### src/rtl/kl_isa_pkg.sv
// ISA constants and the decoded control bundle shared by the decode stage and its decoder.
// Opcode, sub-op, inst_type and used_RmRnRd bit positions live here so both files agree.
package kl_isa_pkg;

  localparam logic [2:0] OP_NOP = 3'b000;
  localparam logic [2:0] OP_BR  = 3'b010;
  localparam logic [2:0] OP_LDR = 3'b011;
  localparam logic [2:0] OP_STR = 3'b100;
  localparam logic [2:0] OP_ALU = 3'b101;
  localparam logic [2:0] OP_MOV = 3'b110;

  localparam logic [1:0] ALU_ADD = 2'b00;
  localparam logic [1:0] ALU_CMP = 2'b01;
  localparam logic [1:0] ALU_AND = 2'b10;
  localparam logic [1:0] ALU_MVN = 2'b11;

  localparam logic [1:0] MOV_IMM = 2'b10;

  localparam logic [1:0] BR_BX  = 2'b00;
  localparam logic [1:0] BR_RSV = 2'b01;
  localparam logic [1:0] BR_BLX = 2'b10;
  localparam logic [1:0] BR_BL  = 2'b11;

  localparam int IT_LDR = 0;
  localparam int IT_STR = 1;
  localparam int IT_BL  = 2;
  localparam int IT_BX  = 3;
  localparam int IT_BLX = 4;
  localparam int IT_RSV = 5;

  localparam int USE_RD = 0;
  localparam int USE_RN = 1;
  localparam int USE_RM = 2;

  // Field order matches the middle slice of control_out: {asel,bsel,loads,ALUop,shift,write}.
  typedef struct packed {
    logic       asel;
    logic       bsel;
    logic       loads;
    logic [1:0] alu_op;
    logic [1:0] shift;
    logic       write;
  } ctrl_t;

endpackage

### src/rtl/kl_decode_comb.sv
// Pure combinational instruction decoder: 16-bit IR -> control bundle, register indices,
// read-usage mask, one-hot instruction type and sign-extended immediate.
module kl_decode_comb
  import kl_isa_pkg::*;
#(
  parameter int DATA_W = 16,
  parameter int REG_W  = 3
) (
  input  logic [15:0]       ir,
  output ctrl_t             ctrl,
  output logic [REG_W-1:0]  writenum,
  output logic [REG_W-1:0]  num_rm,
  output logic [REG_W-1:0]  num_rn,
  output logic [REG_W-1:0]  num_rd,
  output logic [2:0]        used,
  output logic [5:0]        inst_type,
  output logic [DATA_W-1:0] sximm
);

  logic [1:0]        sub;
  logic [REG_W-1:0]  f_a;
  logic [REG_W-1:0]  f_d;
  logic [REG_W-1:0]  f_m;
  logic [DATA_W-1:0] imm8;
  logic [DATA_W-1:0] imm5;

  assign sub  = ir[12:11];
  assign f_a  = REG_W'(ir[10:8]);
  assign f_d  = REG_W'(ir[7:5]);
  assign f_m  = REG_W'(ir[2:0]);
  assign imm8 = {{(DATA_W-8){ir[7]}}, ir[7:0]};
  assign imm5 = {{(DATA_W-5){ir[4]}}, ir[4:0]};

  always_comb begin
    // NOTE: every output gets a default before the case so no path can infer a latch.
    ctrl      = '0;
    writenum  = '0;
    used      = '0;
    inst_type = '0;
    sximm     = '0;
    num_rn    = f_a;
    num_rd    = f_d;
    num_rm    = f_m;
    case (ir[15:13])
      OP_NOP: ;
      OP_MOV: begin
        ctrl.asel  = 1'b1;
        ctrl.write = 1'b1;
        if (sub == MOV_IMM) begin
          ctrl.bsel = 1'b1;
          writenum  = f_a;
          sximm     = imm8;
        end else begin
          ctrl.shift   = ir[4:3];
          writenum     = f_d;
          used[USE_RM] = 1'b1;
        end
      end
      OP_ALU: begin
        ctrl.alu_op  = sub;
        ctrl.shift   = ir[4:3];
        used[USE_RM] = 1'b1;
        case (sub)
          ALU_CMP: begin
            ctrl.loads   = 1'b1;
            used[USE_RN] = 1'b1;
          end
          ALU_MVN: begin
            ctrl.write = 1'b1;
            writenum   = f_d;
          end
          ALU_ADD, ALU_AND: begin
            ctrl.write   = 1'b1;
            writenum     = f_d;
            used[USE_RN] = 1'b1;
          end
          default: ;
        endcase
      end
      OP_STR: begin
        num_rm            = f_a;
        ctrl.bsel         = 1'b1;
        sximm             = imm5;
        used[USE_RM]      = 1'b1;
        used[USE_RD]      = 1'b1;
        inst_type[IT_STR] = 1'b1;
      end
      OP_LDR: begin
        num_rm            = f_a;
        ctrl.bsel         = 1'b1;
        ctrl.write        = 1'b1;
        writenum          = f_d;
        sximm             = imm5;
        used[USE_RM]      = 1'b1;
        inst_type[IT_LDR] = 1'b1;
      end
      OP_BR: begin
        // Link-writing branches put the link register in the IR[10:8] field.
        case (sub)
          BR_BL: begin
            ctrl.write       = 1'b1;
            writenum         = f_a;
            sximm            = imm8;
            inst_type[IT_BL] = 1'b1;
          end
          BR_BX: begin
            used[USE_RD]     = 1'b1;
            inst_type[IT_BX] = 1'b1;
          end
          BR_BLX: begin
            ctrl.write        = 1'b1;
            writenum          = f_a;
            used[USE_RD]      = 1'b1;
            inst_type[IT_BLX] = 1'b1;
          end
          BR_RSV:  inst_type[IT_RSV] = 1'b1;
          default: ;
        endcase
      end
      default: ;
    endcase
  end

endmodule

### src/rtl/decode_stage_reg.sv
// Registered decode stage: valid/ready handshake, one output register slot and a
// per-register countdown scoreboard that stalls reads of in-flight writes.
module decode_stage_reg
  import kl_isa_pkg::*;
#(
  parameter int DATA_W   = 16,
  parameter int PC_W     = 8,
  parameter int REG_W    = 3,
  parameter int WB_LAT   = 3,
  parameter int LD_EXTRA = 1
) (
  input  logic                   clk,
  input  logic                   rst_n,
  input  logic                   in_valid,
  output logic                   in_ready,
  input  logic [15:0]            IR_in,
  input  logic [PC_W-1:0]        PC,
  input  logic                   flush,
  output logic                   out_valid,
  input  logic                   out_ready,
  output logic [PC_W+REG_W+10:0] control_out,
  output logic [REG_W-1:0]       num_Rm,
  output logic [REG_W-1:0]       num_Rn,
  output logic [REG_W-1:0]       num_Rd,
  output logic [2:0]             used_RmRnRd,
  output logic [5:0]             inst_type,
  output logic [DATA_W-1:0]      sximm,
  output logic                   hazard_stall
);

  localparam int NREG  = 2 ** REG_W;
  localparam int CNT_W = $clog2(WB_LAT + LD_EXTRA + 1);
  localparam logic [CNT_W-1:0] LAT_ALU = CNT_W'(WB_LAT);
  localparam logic [CNT_W-1:0] LAT_LD  = CNT_W'(WB_LAT + LD_EXTRA);

  ctrl_t             d_ctrl;
  logic [REG_W-1:0]  d_writenum;
  logic [REG_W-1:0]  d_rm;
  logic [REG_W-1:0]  d_rn;
  logic [REG_W-1:0]  d_rd;
  logic [2:0]        d_used;
  logic [5:0]        d_inst_type;
  logic [DATA_W-1:0] d_sximm;

  logic [CNT_W-1:0]  cnt [NREG];
  logic [2:0]        busy;
  logic              hazard;
  logic              accept;

  kl_decode_comb #(
    .DATA_W (DATA_W),
    .REG_W  (REG_W)
  ) u_decode (
    .ir        (IR_in),
    .ctrl      (d_ctrl),
    .writenum  (d_writenum),
    .num_rm    (d_rm),
    .num_rn    (d_rn),
    .num_rd    (d_rd),
    .used      (d_used),
    .inst_type (d_inst_type),
    .sximm     (d_sximm)
  );

  assign busy[USE_RM] = cnt[d_rm] != '0;
  assign busy[USE_RN] = cnt[d_rn] != '0;
  assign busy[USE_RD] = cnt[d_rd] != '0;
  assign hazard       = in_valid & |(d_used & busy);
  assign hazard_stall = hazard & ~flush;

  // rst_n gates acceptance so a fetch held across reset is not consumed while in reset.
  assign in_ready = rst_n & (~out_valid | out_ready) & ~hazard & ~flush;
  assign accept   = in_valid & in_ready;

  always_ff @(posedge clk) begin
    // NOTE: sequential state uses non-blocking assignments so every flop samples pre-edge values.
    if (!rst_n) begin
      out_valid   <= 1'b0;
      control_out <= '0;
      num_Rm      <= '0;
      num_Rn      <= '0;
      num_Rd      <= '0;
      used_RmRnRd <= '0;
      inst_type   <= '0;
      sximm       <= '0;
    end else if (flush) begin
      out_valid <= 1'b0;
    end else if (accept) begin
      out_valid   <= 1'b1;
      control_out <= {IR_in[15:13], PC, d_ctrl, d_writenum};
      num_Rm      <= d_rm;
      num_Rn      <= d_rn;
      num_Rd      <= d_rd;
      used_RmRnRd <= d_used;
      inst_type   <= d_inst_type;
      sximm       <= d_sximm;
    end else if (out_ready) begin
      out_valid <= 1'b0;
    end
  end

  always_ff @(posedge clk) begin
    // NOTE: the counter array is reset explicitly; it gates issue, so unknown contents would stall or leak hazards.
    if (!rst_n) begin
      for (int i = 0; i < NREG; i++) cnt[i] <= '0;
    end else begin
      for (int i = 0; i < NREG; i++) begin
        if (flush)
          cnt[i] <= '0;
        else if (accept && d_ctrl.write && d_writenum == REG_W'(i))
          cnt[i] <= d_inst_type[IT_LDR] ? LAT_LD : LAT_ALU;
        else if (cnt[i] != '0)
          cnt[i] <= cnt[i] - CNT_W'(1);
      end
    end
  end

endmodule

### config.mk
export PLATFORM = asap7
export DESIGN_NAME = decode_stage_reg
export DESIGN_NICKNAME = d
export VERILOG_FILES = /design/src/rtl/kl_isa_pkg.sv /design/src/rtl/kl_decode_comb.sv /design/src/rtl/decode_stage_reg.sv
export SDC_FILE = /design/constraint.sdc
export NUM_CORES = 1
export LEC_CHECK = 0
export ABC_AREA = 1
export BUFFER_PORTS_ARGS = -buffer_cell BUFx2_ASAP7_75t_R
export CORE_MARGIN = 2
export CORE_UTILIZATION = 50
export CORNER = TC
export CTS_BUF_LIST = BUFx4_ASAP7_75t_R BUFx8_ASAP7_75t_R BUFx16f_ASAP7_75t_R
export CTS_CLUSTER_DIAMETER = 40
export CTS_CLUSTER_SIZE = 14
export DETAILED_ROUTE_END_ITERATION = 10
export GPL_ROUTABILITY_DRIVEN = 0
export PLACE_DENSITY_LB_ADDON = 0.12
export SLEW_MARGIN = 20
export SYNTH_ARGS = -nofsm -noshare
export SYNTH_HDL_FRONTEND = slang
export SYNTH_HIERARCHICAL = 1
export SYNTH_MINIMUM_KEEP_SIZE = 0
export SYNTH_SLANG_ARGS = --single-unit
### constraint.sdc
# times in ps, capacitances in fF
create_clock -name clk -period 466 [get_ports clk]
set_input_delay 46.6 -clock clk [delete_from_list [all_inputs] [get_ports clk]]
set_output_delay 46.6 -clock clk [all_outputs]
set_load 5 [all_outputs]
### Yosys cells after proc, flatten, opt, wreduce, memory -nomap -nowiden

Memory sizes are Yosys's and may differ from the RTL's.
Cells that the tools add are included.

* RAM bits: 24
* memories: 1
* bits in registers: 57
* bits of input ports: 29

Memories
* cnt: words 8, width 3, rd ports 11, clocked after memory_dff 0, write ports 8, RTL line decode_stage_reg.sv:45 `logic [CNT_W-1:0] cnt [NREG];`

* eq/ne operators: 15
* multiplexer cells: 132
* add/subtract/negate cells: 8
* reduce and logical (&&, ||, !) cells: 33
* bitwise logic cells: 36

Operators with widths (count)
* 2-to-1 mux 1 bit: 91
* 2-to-1 mux 3 bit: 30
* case mux 16 bit (3 select lines): 1
* nonzero test 3 bit: 11
* 2-to-1 mux 16 bit: 2
* OR 1 bit: 25
* subtractor 3 x 1 -> 3 bit (second input constant): 8
* equality test 3 bit (second input constant): 7
* equality test 3 x 2 -> 1 bit (second input constant): 4
* case mux 3 bit (4 select lines): 1
* OR reduction 3 bit: 4
* OR reduction 2 bit: 5
* logical AND 1 bit: 9
* bitwise AND 1 bit: 6
* case mux 1 bit (2 select lines): 3
* equality test 2 bit (second input constant): 2
* 2-to-1 mux 4 bit: 1
* NOT 1 bit: 4
* case mux 2 bit (2 select lines): 1
* bitwise AND 3 bit: 1
* equality test 3 x 1 -> 1 bit (second input constant): 1
* zero test 3 bit: 1
* case mux 1 bit (3 select lines): 1
* equality test 2 x 1 -> 1 bit (second input constant): 1
* other kinds (4): 4

### Logic depth before layout (Yosys ltp)

Gate-level depths: netlist of run 1.
An unclocked memory read counts as a cell.

* depth after elaboration: 20
* mapped depth: 19
* mapped depth without buffers: 18

### Modules after synthesis

The synthesis of run 1 kept the hierarchy.

Modules (own cells, without submodules)
* decode_stage_reg: area an instance 63.088 sq um, seq. area each 23.620 sq um, times used 1, cells each 515
* kl_decode_comb: area an instance 15.280 sq um, seq. area each 0.000 sq um, times used 1, cells each 146

### Worst setup path after synthesis of run 1

No wires, ideal clock.

* path kind: input port to flip-flop
* start point: in IR_in[13]
* end point: reg num_Rm[0]
* data arrival time: 397.0 ps
* buffers on the path: 3
* data required time: 446.6 ps
* slack: 49.6 ps
* stages on the path: 18
* cells stage by stage: BUFx12f -> NAND2x2 -> NOR2x2 -> NOR2x1 -> INVx1 -> OAI21x1 -> INVx2 -> NAND2x1 -> NOR2x1 -> OAI21x1 -> AOI21x1 -> NOR2x1 -> NOR3x1 -> NAND3x2 -> BUFx12f -> BUFx3 -> OA21x2 -> OA21x2

* cells in the longest elaborated chain, start to end: 13

RTL lines
* from (decl): RTL line decode_stage_reg.sv:16 `input logic [15:0] IR_in,`
* equality test 3 bit or equality test 3 x 2 -> 1 bit (tied branches): RTL line kl_decode_comb.sv:44 `case (ir[15:13])`
* OR reduction 2 bit (no source line) *
* 2-to-1 mux 3 bit *: RTL line kl_decode_comb.sv:44
* named net d_rm[1]: RTL line decode_stage_reg.sv:38 `logic [REG_W-1:0] d_rm;`
* memory read (8 x 3 bit) *
* nonzero test 3 bit *: RTL line decode_stage_reg.sv:65 `assign busy[USE_RM] = cnt[d_rm] != '0;`
* bitwise AND 3 bit *: RTL line decode_stage_reg.sv:68 `assign hazard = in_valid & |(d_used & busy);`
* OR reduction 3 bit *: RTL line decode_stage_reg.sv:68
* bitwise AND 1 bit *: RTL line decode_stage_reg.sv:68
* NOT 1 bit *: RTL line decode_stage_reg.sv:72 `assign in_ready = rst_n & (~out_valid | out_ready) & ~hazard & ~flush;`
* bitwise AND 1 bit * (2 in a row): RTL line decode_stage_reg.sv:72
* bitwise AND 1 bit *: RTL line decode_stage_reg.sv:73 `assign accept = in_valid & in_ready;`
* AND reduction 2 bit (no source line) *
* to (signal assigned): RTL line decode_stage_reg.sv:91 `num_Rm <= d_rm;`
* to (decl): RTL line decode_stage_reg.sv:22 `output logic [REG_W-1:0] num_Rm,`

Mark *: on every way through the listed nets, which the timed path passes. The rest lies on a longest branch.
A chain may end at the register's enable or synchronous reset.

### Worst setup path after layout of run 1

* start point: in IR_in[13]
* end point: out in_ready

* cells in the longest elaborated chain, start to end: 11

RTL lines
* equality test 3 bit or equality test 3 x 2 -> 1 bit (tied branches): RTL line kl_decode_comb.sv:44
* OR reduction 2 bit (no source line) *
* 2-to-1 mux 3 bit *: RTL line kl_decode_comb.sv:44
* named net d_rm[1]: RTL line decode_stage_reg.sv:38
* memory read (8 x 3 bit) *
* nonzero test 3 bit *: RTL line decode_stage_reg.sv:65
* bitwise AND 3 bit *: RTL line decode_stage_reg.sv:68
* OR reduction 3 bit *: RTL line decode_stage_reg.sv:68
* bitwise AND 1 bit *: RTL line decode_stage_reg.sv:68
* NOT 1 bit *: RTL line decode_stage_reg.sv:72
* bitwise AND 1 bit * (2 in a row): RTL line decode_stage_reg.sv:72
* to (decl): RTL line decode_stage_reg.sv:15 `output logic in_ready,`

Marked as above.

==> results of run 1 <==
==> synth_stat cells, drive strengths merged <==
cell type	number
AND2	21
AOI21	20
INV	127
NOR2	53
DFFHQN	81
OR2	1
BUF	46
AO21	10
AND3	23
OR3	9
OA21	110
NAND3	27
NAND2	55
NOR3	4
OAI21	66
XOR2	8
==> worst register-to-register path: cells and delay by family (launching register included) <==
kind,cells,stage delay (ps)
buffers and inverters,2,60
DFF,1,74
AOI/OAI and AO/OA,2,86
and+or+nand+nor,7,144
==> final timing paths <==
kind	startpoint	to	slack (ps)	depth (start not counted)
worst max-delay path	IR_in[13]	in_ready	37	17
worst min-delay path	out_ready	out_valid	13	3
worst max register to register	cnt[4][0]	sximm[5]	100	11
worst min register to register	sximm[7]	sximm[7]	67	2
==> layer usage <==
layer	wire length, um	vias to the layer above	share of wire [%]	track usage, %
M2	719	2949	44	18.4
M6	0	0	0	0
M3	730	285	44	13.8
M1	-	2209	-	-
M4	160	50	9.7	2.84
M7	0	-	0	0
M5	37	0	2.2	1.61
==> cell type report <==
cell class | count | area (um^2)
Clock buffer | 12 | 1.74
Clock inverter | 4 | 0.642
Timing Repair Buffer | 101 | 7.68
Inverter | 127 | 5.88
Sequential cell | 81 | 23.6
Fill cell | 860 | 64.8
Multi-Input combinational cell | 407 | 43.9
Tap cell | 90 | 2.62
==> logic make-up (layout without fill, tap and decap cells) <==
group	count (synthesis)	in the layout	share of synthesized area (%)
buf+inv	173	244	13.8
xor+xnor	8	8	1.64
flops	81	81	30.1
simple gates	193	193	26.2
compound gates	206	206	28.2
==> power breakdown <==
part | switching, mW | internal (mW)
registers | 0.00289 | 0.217
clock network | 0.0810 | 0.0767
logic | 0.0757 | 0.0449
==> state kept, by name, indices dropped and copies added (netlist names) <==
register     cells
cnt             24
control_out     22
sximm           16
inst_type        6
num_Rd           3
num_Rm           3
num_Rn           3
used_RmRnRd      3
out_valid        1
==> stage by stage <==
| step | hold WS (ps) | power [mW] | setup slack, ps |
|---|---|---|---|
| 5_1_grt | 9.58 | 0.513 | 18.2 |
| 4_1_cts | 12.6 | 0.500 | 38.1 |
| 6_report | 13.1 | 0.498 | 37.4 |
| 2_1_floorplan | 67.0 | 0.331 | 49.6 |
| 3_5_place_dp | 67.1 | 0.350 | 3.24 |
| 3_3_place_gp | 67.4 | 0.349 | 11.7 |
==> impl_metrics.sql, run 1 <==
INSERT INTO impl_metrics (metric_group, metric, value, unit) VALUES
('status', 'outcome', 'complete, no violations', ''),
('cells_and_area', 'antenna-diode-count', '0', ''),
('cells_and_area', 'fin_area', '86.1', 'um^2'),
('sta', 'setup_tns', '0', 'ps'),
('critical_path', 'worstPathRequired', '419', 'ps'),
('detailed_routing', 'sum_of_routed_wire_length_over_all_layers', '1.65', 'mm'),
('detailed_routing', 'drt_pass1_iterations', '4', ''),
('sta', 'timing.max_slew.rel_slack', '54.3', '%'),
('clock_network', 'ctsResizeCount', '0', ''),
('clock_network', 'clk_root_buffer_cell', 'BUFx4', ''),
('critical_path', 'worstPathCellList', 'BUFx2 -> NAND2x2 -> NOR2x2 -> NOR2x1 -> INVx1 -> OAI21x1 -> INVx2 -> NAND2x1 -> NOR2x1 -> OAI21x1 -> NAND2x1 -> AOI21x1 -> NAND2x1 -> NAND3x1 -> NAND2x1 -> AND2x2 -> BUFx2', ''),
('clock_network', 'numClockSinks', '81', ''),
('clock_network', 'clock_tree.htree_level_count', '3', ''),
('sta', 'finalMaxSlewViolations', '0', ''),
('yosys', 'synth_warnings', '33', ''),
('grt', 'pin_count_of_the_biggest_net_entering_global_routing', '57', ''),
('detailed_routing', 'via_per_inst', '6.68', ''),
('die', 'floorplan.rows', '45', ''),
('yosys', 'synthesis.nets', '690', ''),
('cells_and_area', 'layout.cells.most_common_list', 'INVx1, OA21x2, BUFx2', ''),
('grt', 'vias_in_the_first_global_route', '5029', ''),
('yosys', 'synth.top_cell.area_share', '30.1', '%'),
('yosys', 'ys_seq_elements', '81', ''),
('yosys', 'synthDistinctLibCells', '28', ''),
('die', 'die_x', '16.5', 'um'),
('yosys', 'yosysSeqAreaShare', '30.1', '%'),
('die', 'die-height', '16.5', 'um'),
('clock_network', 'cts_tree', 'built', ''),
('yosys', 'synth.area.top_cells', 'DFFHQNx1, OA21x2, OAI21x1, INVx1, NAND2x1', ''),
('yosys', 'yosys.area.top_type', 'DFFHQNx1', ''),
('yosys', 'mappedNetlistArea', '78.4', 'um^2'),
('cells_and_area', 'layout-area-overhead-vs-synth', '9.86', '%'),
('placed_design', 'detailed_place_hpwl', '1.30', 'mm'),
('die', 'die_area', '273', 'um^2'),
('sta', 'grt_setup_unrepaired', 'false', ''),
('power', 'power_leakage', '79.9', 'nW'),
('detailed_routing', 'drt-initial-drc-count', '78', ''),
('grt', 'grt_pass1_wl', '2.60', 'mm'),
('die', 'number_of_ports_placed_on_the_die_boundary', '88', ''),
('grt', 'grt_util_all_layers', '7.52', '%'),
('critical_path', 'timing.critical_path.from_type', 'input port', ''),
('clock_network', 'cts_buffer_depth', '2', ''),
('sta', 'final.setup_skew', '4.68', 'ps'),
('placed_design', 'numPlacedInstances', '806', ''),
('clock_network', 'cts_inserted_buffers', '9', ''),
('detailed_routing', 'route.detailed.wl_per_inst', '2.00', 'um'),
('detailed_routing', 'detail-route-antenna-nets', '0', ''),
('yosys', 'netlist_instances', '661', ''),
('critical_path', 'timing.critical_path.to_type', 'output pin', ''),
('power', 'irDropWorstVdd', '1440', 'uV'),
('critical_path', 'cp_slowest_stage_delay', '30', 'ps'),
('cells_and_area', 'fin_nets', '756', ''),
('yosys', 'synth_area_per_cell', '0.119', 'um^2'),
('power', 'power-per-cell-area', '5790', 'nW/um^2'),
('cells_and_area', 'layout-drive-gt1-share', '39.2', '%'),
('sta', 'report.final.hold_viol_count', '0', ''),
('cells_and_area', 'fin_cells', '822', ''),
('die', 'start_util', '51.9', '%'),
('critical_path', 'cp_data_arrival_time', '382', 'ps'),
('critical_path', 'cpMostUsedCell', 'NAND2x1', ''),
('placed_design', 'placedInstanceArea', '83.7', 'um^2'),
('critical_path', 'crit_path_top_delay_cell', 'OAI21x1', ''),
('placed_design', 'buffer_ports.inserted', '87', ''),
('critical_path', 'timing_worst_setup_path_type', 'input port to output pin', ''),
('die', 'fp.coreArea', '151', 'um^2'),
('sta', 'maxClockFrequency', '2330', 'MHz'),
('sta', 'final.period_utilization', '92.0', '%'),
('flow_run', 'max_cap_violations', '0', ''),
('cells_and_area', 'final_core_util', '57.1', '%'),
('grt', 'grt_overflow_total', '0', ''),
('critical_path', 'path_delay_family', 'simple AND/OR/NAND/NOR gates', '');
(Power assumes the default switching activity.)
==> run 2, diff against run 1 <==
--- a/config.mk
+++ b/config.mk
@@ -10,7 +10,7 @@
 export CORE_MARGIN = 2
 export CORE_UTILIZATION = 50
 export CORNER = TC
-export CTS_BUF_LIST = BUFx4_ASAP7_75t_R BUFx8_ASAP7_75t_R BUFx16f_ASAP7_75t_R
+export CTS_BUF_LIST = BUFx4_ASAP7_75t_R BUFx8_ASAP7_75t_R
 export CTS_CLUSTER_DIAMETER = 40
 export CTS_CLUSTER_SIZE = 14
 export DETAILED_ROUTE_END_ITERATION = 10
==> run 2 against run 1 <==
Count of clock-buffer cells in the layout decreased by 2; die area unchanged; core utilization decreased by 0.31 points; largest cell class unchanged; combinational power about the same; clock power decreased by 17%; sequential share of layout area increased by 0.15 points; clock skew about the same.
==> impl_metrics.sql, run 2 (synthesis gave the netlist of run 1 again) <==
INSERT INTO impl_metrics (metric_group, metric, value, unit) VALUES
('cells_and_area', 'layout-drive-gt1-share', '39.2', '%'),
('power', 'p_sw', '0.159', 'mW'),
('status', 'outcome', 'complete, no violations', ''),
('power', 'power.share.switching', '33.8', '%'),
('critical_path', 'timing.critical_path.to_type', 'output pin', ''),
('clock_network', 'clk_root_buffer_cell', 'BUFx4', ''),
('power', 'report.power.total', '0.471', 'mW'),
('cells_and_area', 'max_flop_register', 'cnt', ''),
('detailed_routing', 'route.detailed.wl_per_inst', '2.01', 'um'),
('grt', 'pin_count_of_the_biggest_net_entering_global_routing', '57', ''),
('sta', 'max_slew.worst_pin.slew', '149', 'ps'),
('sta', 'setup_tns', '0', 'ps'),
('critical_path', 'critical_path.n_buffers_inverters', '4', ''),
('worst_hold_path', 'holdPathEnd', 'out_valid', ''),
('clock_network', 'clk_pin_slew', '27', 'ps'),
('sta', 'finalMaxSlewViolations', '0', ''),
('cells_and_area', 'fill_cells', '861', ''),
('sta', 'setup_viol', '0', ''),
('power', 'power-per-cell-area', '5510', 'nW/um^2'),
('detailed_routing', 'drt_pass1_iterations', '4', ''),
('cells_and_area', 'fin_area', '85.6', 'um^2'),
('cells_and_area', 'number_of_flip_flops_in_the_largest_register', '24', ''),
('power', 'clkPwrFrac', '27.7', '%'),
('die', 'number_of_ports_placed_on_the_die_boundary', '88', ''),
('critical_path', 'timing_worst_setup_path_type', 'input port to output pin', ''),
('sta', 'grt_setup_unrepaired', 'false', ''),
('critical_path', 'worstSetupStartpoint', 'IR_in[13]', ''),
('critical_path', 'crit_path_top_delay_cell', 'OAI21x1', ''),
('clock_network', 'cts_inserted_buffers', '9', ''),
('cells_and_area', 'layout_commonest_cell', 'INVx1', ''),
('critical_path', 'worst_r2r_endpoint', 'sximm[5]', ''),
('sta', 'final_setup_margin', '36.8', 'ps'),
('detailed_routing', 'via_per_inst', '6.65', ''),
('detailed_routing', 'drt-initial-drc-count', '86', ''),
('clock_network', 'clock_latency', '66', 'ps'),
('sta', 'timing.max_slew.rel_slack', '53.3', '%'),
('cells_and_area', 'layout.cells.most_common_list', 'INVx1, OA21x2, BUFx2', ''),
('die', 'start_util', '51.9', '%'),
('critical_path', 'internal_reg_to_reg_setup_slack', '98', 'ps'),
('sta', 'final_period_minus_worst_setup_slack', '429', 'ps'),
('worst_hold_path', 'worst_hold_startpoint', 'out_ready', ''),
('critical_path', 'path_delay_family', 'simple AND/OR/NAND/NOR gates', ''),
('critical_path', 'worstPathCellList', 'BUFx2 -> NAND2x2 -> NOR2x2 -> NOR2x1 -> INVx1 -> OAI21x1 -> INVx2 -> NAND2x1 -> NOR2x1 -> OAI21x1 -> NAND2x1 -> AOI21x1 -> NAND2x1 -> NAND3x1 -> NAND2x1 -> AND2x2 -> BUFx2', ''),
('die', 'floorplan.rows', '45', ''),
('critical_path', 'cpMostUsedCell', 'NAND2x1', ''),
('critical_path', 'ff2ff_path_depth', '11', ''),
('grt', 'vias_in_the_first_global_route', '5031', ''),
('clock_network', 'hold_fix_buffer_count_after_cts', '0', ''),
('grt', 'grt_overflow_total', '0', ''),
('detailed_routing', 'sum_of_routed_wire_length_over_all_layers', '1.65', 'mm'),
('cells_and_area', 'layout-area-overhead-vs-synth', '9.26', '%'),
('cells_and_area', 'final_core_util', '56.7', '%'),
('cells_and_area', 'register_area', '23.6', 'um^2'),
('clock_network', 'clock_tree.htree_level_count', '3', ''),
('placed_design', 'placedInstanceArea', '83.7', 'um^2'),
('cells_and_area', 'antenna-diode-count', '0', ''),
('power', 'power_frac_seq', '46.7', '%'),
('power', 'power_leakage', '79.1', 'nW'),
('cells_and_area', 'fin_nets', '756', ''),
('clock_network', 'cts_buffer_depth', '2', ''),
('grt', 'grt_pass1_wl', '2.60', 'mm'),
('worst_hold_path', 'hold_path.class', 'input port to flop', ''),
('critical_path', 'cp_slowest_stage_delay', '30', 'ps'),
('sta', 'maxClockFrequency', '2330', 'MHz'),
('cells_and_area', 'multi_input_area', '43.9', 'um^2'),
('grt', 'grt_util_all_layers', '7.54', '%'),
('detailed_routing', 'dr_total_vias', '5468', ''),
('critical_path', 'worstPathRequired', '419', 'ps'),
('sta', 'final.period_utilization', '92.1', '%'),
('clock_network', 'cts_tree', 'built', ''),
('critical_path', 'timing.critical_path.from_type', 'input port', ''),
('clock_network', 'ctsResizeCount', '0', ''),
('power', 'power_frac_comb', '25.6', '%'),
('die', 'die_area', '273', 'um^2'),
('sta', 'final.setup_skew', '4.68', 'ps'),
('critical_path', 'critical_path.max_fanout', '4', ''),
('flow_run', 'max_cap_violations', '0', ''),
('die', 'die-height', '16.5', 'um'),
('power', 'irDropWorstVdd', '1340', 'uV'),
('detailed_routing', 'drc_errors', '0', ''),
('detailed_routing', 'detail-route-antenna-nets', '0', ''),
('sta', 'report.final.hold_viol_count', '0', ''),
('die', 'die_x', '16.5', 'um'),
('critical_path', 'worst_r2r_startpoint', 'cnt[4][0]', ''),
('placed_design', 'detailed_place_hpwl', '1.30', 'mm'),
('worst_hold_path', 'worstHoldPathCells', '3', ''),
('critical_path', 'cp_data_arrival_time', '383', 'ps'),
('clock_network', 'postCtsSetupRepairBufs', '0', ''),
('clock_network', 'numClockSinks', '81', ''),
('placed_design', 'dpl_worst_slack', '3.24', 'ps'),
('die', 'fp.coreArea', '151', 'um^2'),
('cells_and_area', 'biggestRegsByFlops', 'cnt: 24 flops, control_out: 22 flops, sximm: 16 flops', ''),
('power', 'p_int', '0.312', 'mW'),
('placed_design', 'buffer_ports.inserted', '87', '');
[run 2: cell types whose count changed in the layout (fill, tap and decap cells not counted)]
| cell | change |
|---|---|
| BUFx16f | -2 |
| INVx4 | +2 |
[run 2: routing by layer]
metal  wire length (um)  global-route usage, %  vias to the layer above  part of all wire (%)
M1                    -                      -                     2209                     -
M2                  720                   18.4                     2926                    44
M3                  733                   13.8                      277                    44
M4                  159                   2.88                       51                   9.6
M5                   36                   1.61                        3                   2.2
M6                    3                      0                        2                  0.18
M7                    0                      0                        -                     0
[run 2: layout make-up]
class	count	share of cell area, %
flip-flops and latches	81	27.6
multi-input cells	407	51.3
repair buffers	101	8.97
clock buffers	10	1.28
inverters	127	6.86
clock inverters	6	0.954
well taps	90	3.06
[run 2: power by group through the flow]
| stage | registers, mW | clock network, mW | logic [mW] |
|---|---|---|---|
| floorplan | 0.229 | 0 | 0.102 |
| global placement | 0.229 | 0 | 0.120 |
| detailed placement | 0.229 | 0 | 0.121 |
| CTS | 0.220 | 0.132 | 0.121 |
| global route | 0.220 | 0.139 | 0.126 |
| finish | 0.220 | 0.131 | 0.121 |
[run 2: stage by stage]
| step | std cells | hold WS [ps] |
|---|---|---|
| after floorplan | 661 | 67.0 |
| after global placement | 806 | 67.4 |
| after detailed placement | 806 | 67.1 |
| after CTS | 822 | 12.5 |
| after global routing | 822 | 9.39 |
| final | 822 | 12.6 |
[run 2: worst reg2reg max path, delay by kind of cell (launching register included)]
family                 cells  stage delay (ps)
AO/OA/AOI/OAI              2               89
buffers and inverters      2               59
flip-flops                 1               74
AND/OR/NAND/NOR            7              143
[run 2: how the worst max path moves through the flow]
stage           endpoint  slack (ps)  depth (start not counted)
5_1_grt         in_ready          18                         17
2_1_floorplan  num_Rm[0]          50                         18
4_1_cts         in_ready          38                         17
3_5_place_dp   cnt[0][1]           3                         18
3_3_place_gp   cnt[1][0]          12                         18
6_report        in_ready          37                         17
==> run 3, diff against run 2 <==
--- a/config.mk
+++ b/config.mk
@@ -15,7 +15,7 @@
 export CTS_CLUSTER_SIZE = 14
 export DETAILED_ROUTE_END_ITERATION = 10
 export GPL_ROUTABILITY_DRIVEN = 0
-export PLACE_DENSITY_LB_ADDON = 0.12
+export PLACE_DENSITY = 0.73
 export SLEW_MARGIN = 20
 export SYNTH_ARGS = -nofsm -noshare
 export SYNTH_HDL_FRONTEND = slang
==> run 3 against run 2 <==
Die area unchanged; critical path depth unchanged; total power down 1.2%; design area is essentially flat; core utilization hardly changed; hold slack worse by 1.3 ps; maximum frequency is 0.68% higher; via count increased by 0.68%.
==> impl_metrics.sql, run 3 (synthesis gave the netlist of run 1 again) <==
INSERT INTO impl_metrics (metric_group, metric, value, unit) VALUES
('clock_network', 'cts_inserted_buffers', '9', ''),
('cells_and_area', 'max_flop_register', 'cnt', ''),
('sta', 'report.final.hold_viol_count', '0', ''),
('critical_path', 'critical_path.n_buffers_inverters', '5', ''),
('worst_hold_path', 'hold_path.class', 'input port to flop', ''),
('critical_path', 'crit_path_top_delay_cell', 'BUFx2', ''),
('power', 'irDropWorstVdd', '1690', 'uV'),
('power', 'power-per-cell-area', '5440', 'nW/um^2'),
('die', 'start_util', '51.9', '%'),
('detailed_routing', 'drc_errors', '0', ''),
('cells_and_area', 'fill_cells', '812', ''),
('cells_and_area', 'layout.cells.most_common_list', 'INVx1, OA21x2, BUFx2', ''),
('grt', 'vias_in_the_first_global_route', '5274', ''),
('die', 'die_x', '16.5', 'um'),
('critical_path', 'cp-endpoint', 'in_ready', ''),
('critical_path', 'timing.critical_path.from_type', 'input port', ''),
('critical_path', 'path_delay_family', 'simple AND/OR/NAND/NOR gates', ''),
('die', 'fp.coreArea', '151', 'um^2'),
('power', 'report.power.total', '0.466', 'mW'),
('grt', 'grt_util_all_layers', '7.59', '%'),
('sta', 'setup_tns', '0', 'ps'),
('die', 'die_area', '273', 'um^2'),
('critical_path', 'internal_reg_to_reg_setup_slack', '94', 'ps'),
('power', 'power_leakage', '79.6', 'nW'),
('placed_design', 'detailed_place_hpwl', '1.32', 'mm'),
('critical_path', 'worst_r2r_endpoint', 'sximm[2]', ''),
('critical_path', 'worstPathCellList', 'BUFx2 -> NAND2x2 -> NOR2x2 -> NOR2x1 -> INVx1 -> BUFx3 -> OAI21x1 -> BUFx3 -> OAI21x1 -> AOI21x1 -> NOR2x1 -> NAND2x1 -> NAND2x1 -> NAND3x1 -> NAND2x1 -> AND2x2 -> BUFx2', ''),
('cells_and_area', 'layout_commonest_cell', 'INVx1', ''),
('critical_path', 'critical_path.max_fanout', '4', ''),
('grt', 'grt_pass1_wl', '2.64', 'mm'),
('sta', 'setup_viol', '0', ''),
('sta', 'fin_hold_ws', '11.3', 'ps'),
('sta', 'final_setup_margin', '39.7', 'ps'),
('clock_network', 'numClockSinks', '81', ''),
('detailed_routing', 'route.detailed.wl_per_inst', '2.01', 'um'),
('placed_design', 'numPlacedInstances', '808', ''),
('cells_and_area', 'number_of_flip_flops_in_the_largest_register', '24', ''),
('cells_and_area', 'final_core_util', '56.7', '%'),
('sta', 'max_slew.worst_pin.slew', '146', 'ps'),
('critical_path', 'cp_data_arrival_time', '380', 'ps'),
('critical_path', 'timing_worst_setup_path_type', 'input port to output pin', ''),
('sta', 'maxClockFrequency', '2350', 'MHz'),
('cells_and_area', 'fin_cells', '824', ''),
('grt', 'pin_count_of_the_biggest_net_entering_global_routing', '57', ''),
('die', 'number_of_ports_placed_on_the_die_boundary', '88', ''),
('clock_network', 'hold_fix_buffer_count_after_cts', '0', ''),
('critical_path', 'worstSetupStartpoint', 'IR_in[13]', ''),
('clock_network', 'clk_root_buffer_cell', 'BUFx4', ''),
('critical_path', 'ff2ff_path_depth', '12', ''),
('cells_and_area', 'layout-area-overhead-vs-synth', '9.25', '%'),
('clock_network', 'cts_buffer_depth', '2', ''),
('sta', 'final_period_minus_worst_setup_slack', '426', 'ps'),
('critical_path', 'timing.critical_path.to_type', 'output pin', ''),
('clock_network', 'ctsResizeCount', '0', ''),
('critical_path', 'cp_slowest_stage_delay', '27', 'ps'),
('placed_design', 'buffer_ports.inserted', '87', ''),
('cells_and_area', 'antenna-diode-count', '0', ''),
('critical_path', 'worstPathRequired', '419', 'ps'),
('clock_network', 'postCtsSetupRepairBufs', '0', ''),
('detailed_routing', 'detail-route-antenna-nets', '0', ''),
('critical_path', 'critical_path_depth', '17', ''),
('placed_design', 'dpl_worst_slack', '10.3', 'ps'),
('grt', 'grt_overflow_total', '0', ''),
('cells_and_area', 'multi_input_area', '43.9', 'um^2'),
('clock_network', 'cts_tree', 'built', ''),
('cells_and_area', 'fin_area', '85.6', 'um^2'),
('clock_network', 'clk_pin_slew', '27', 'ps'),
('cells_and_area', 'fin_nets', '758', ''),
('sta', 'final.setup_skew', '4.17', 'ps'),
('placed_design', 'placedInstanceArea', '84.0', 'um^2'),
('critical_path', 'cpMostUsedCell', 'NAND2x1', ''),
('detailed_routing', 'drt-initial-drc-count', '89', ''),
('detailed_routing', 'via_per_inst', '6.68', ''),
('sta', 'finalMaxSlewViolations', '0', ''),
('die', 'die-height', '16.5', 'um'),
('cells_and_area', 'layout-drive-gt1-share', '39.4', '%'),
('clock_network', 'clock_latency', '66', 'ps'),
('cells_and_area', 'register_area', '23.6', 'um^2'),
('sta', 'grt_setup_unrepaired', 'false', ''),
('flow_run', 'max_cap_violations', '0', ''),
('detailed_routing', 'drt_pass1_iterations', '4', ''),
('sta', 'final.period_utilization', '91.5', '%'),
('cells_and_area', 'biggestRegsByFlops', 'cnt: 24 flops, control_out: 22 flops, sximm: 16 flops', ''),
('die', 'floorplan.rows', '45', ''),
('detailed_routing', 'sum_of_routed_wire_length_over_all_layers', '1.66', 'mm'),
('critical_path', 'worst_r2r_startpoint', 'cnt[3][0]', ''),
('status', 'outcome', 'complete, no violations', ''),
('sta', 'timing.max_slew.rel_slack', '54.3', '%'),
('clock_network', 'clock_tree.htree_level_count', '3', ''),
('detailed_routing', 'dr_total_vias', '5505', '');
run 3: how the worst min path moves through the flow:
stage	from	end	depth (start not counted)	slack, ps
after floorplan	out_ready	out_valid	2	67
after global placement	control_out[11]	control_out[11]	2	67
after detailed placement	control_out[10]	control_out[10]	2	67
after CTS	out_ready	out_valid	3	10
after global routing	out_ready	out_valid	3	6
final	out_ready	out_valid	3	11
run 3: layer usage:
metal	track usage (%)	wire (um)
M7	0	0
M6	0	0
M5	2.58	88
M4	2.05	108
M3	16.2	840
M2	15.7	617
run 3: worst reg2reg max path, stage delays in order, from the launching register on:
cell,delay [ps]
DFFHQNx1,69
NAND2x2,32
NOR2x2,23
NAND2x2,18
INVx2,10
OAI21x1,13
OAI21x1,13
NOR2x1,16
NOR3x1,21
NAND3x2,33
BUFx6f,38
OA21x2,53
OA21x2,22
run 3: report_power, final:
group | internal, mW | switching (mW)
clock | 0.0481 | 0.0766
sequential | 0.217 | 0.00301
combinational | 0.0454 | 0.0754
total | 0.311 | 0.155
run 3: final cells by class:
| cell class | instances | share of cell area, % |
|---|---|---|
| flip-flops and latches | 81 | 27.6 |
| well taps | 90 | 3.07 |
| repair buffers | 103 | 9.32 |
| multi-input cells | 407 | 51.3 |
| clock inverters | 6 | 0.596 |
| inverters | 127 | 6.86 |
| clock buffers | 10 | 1.28 |
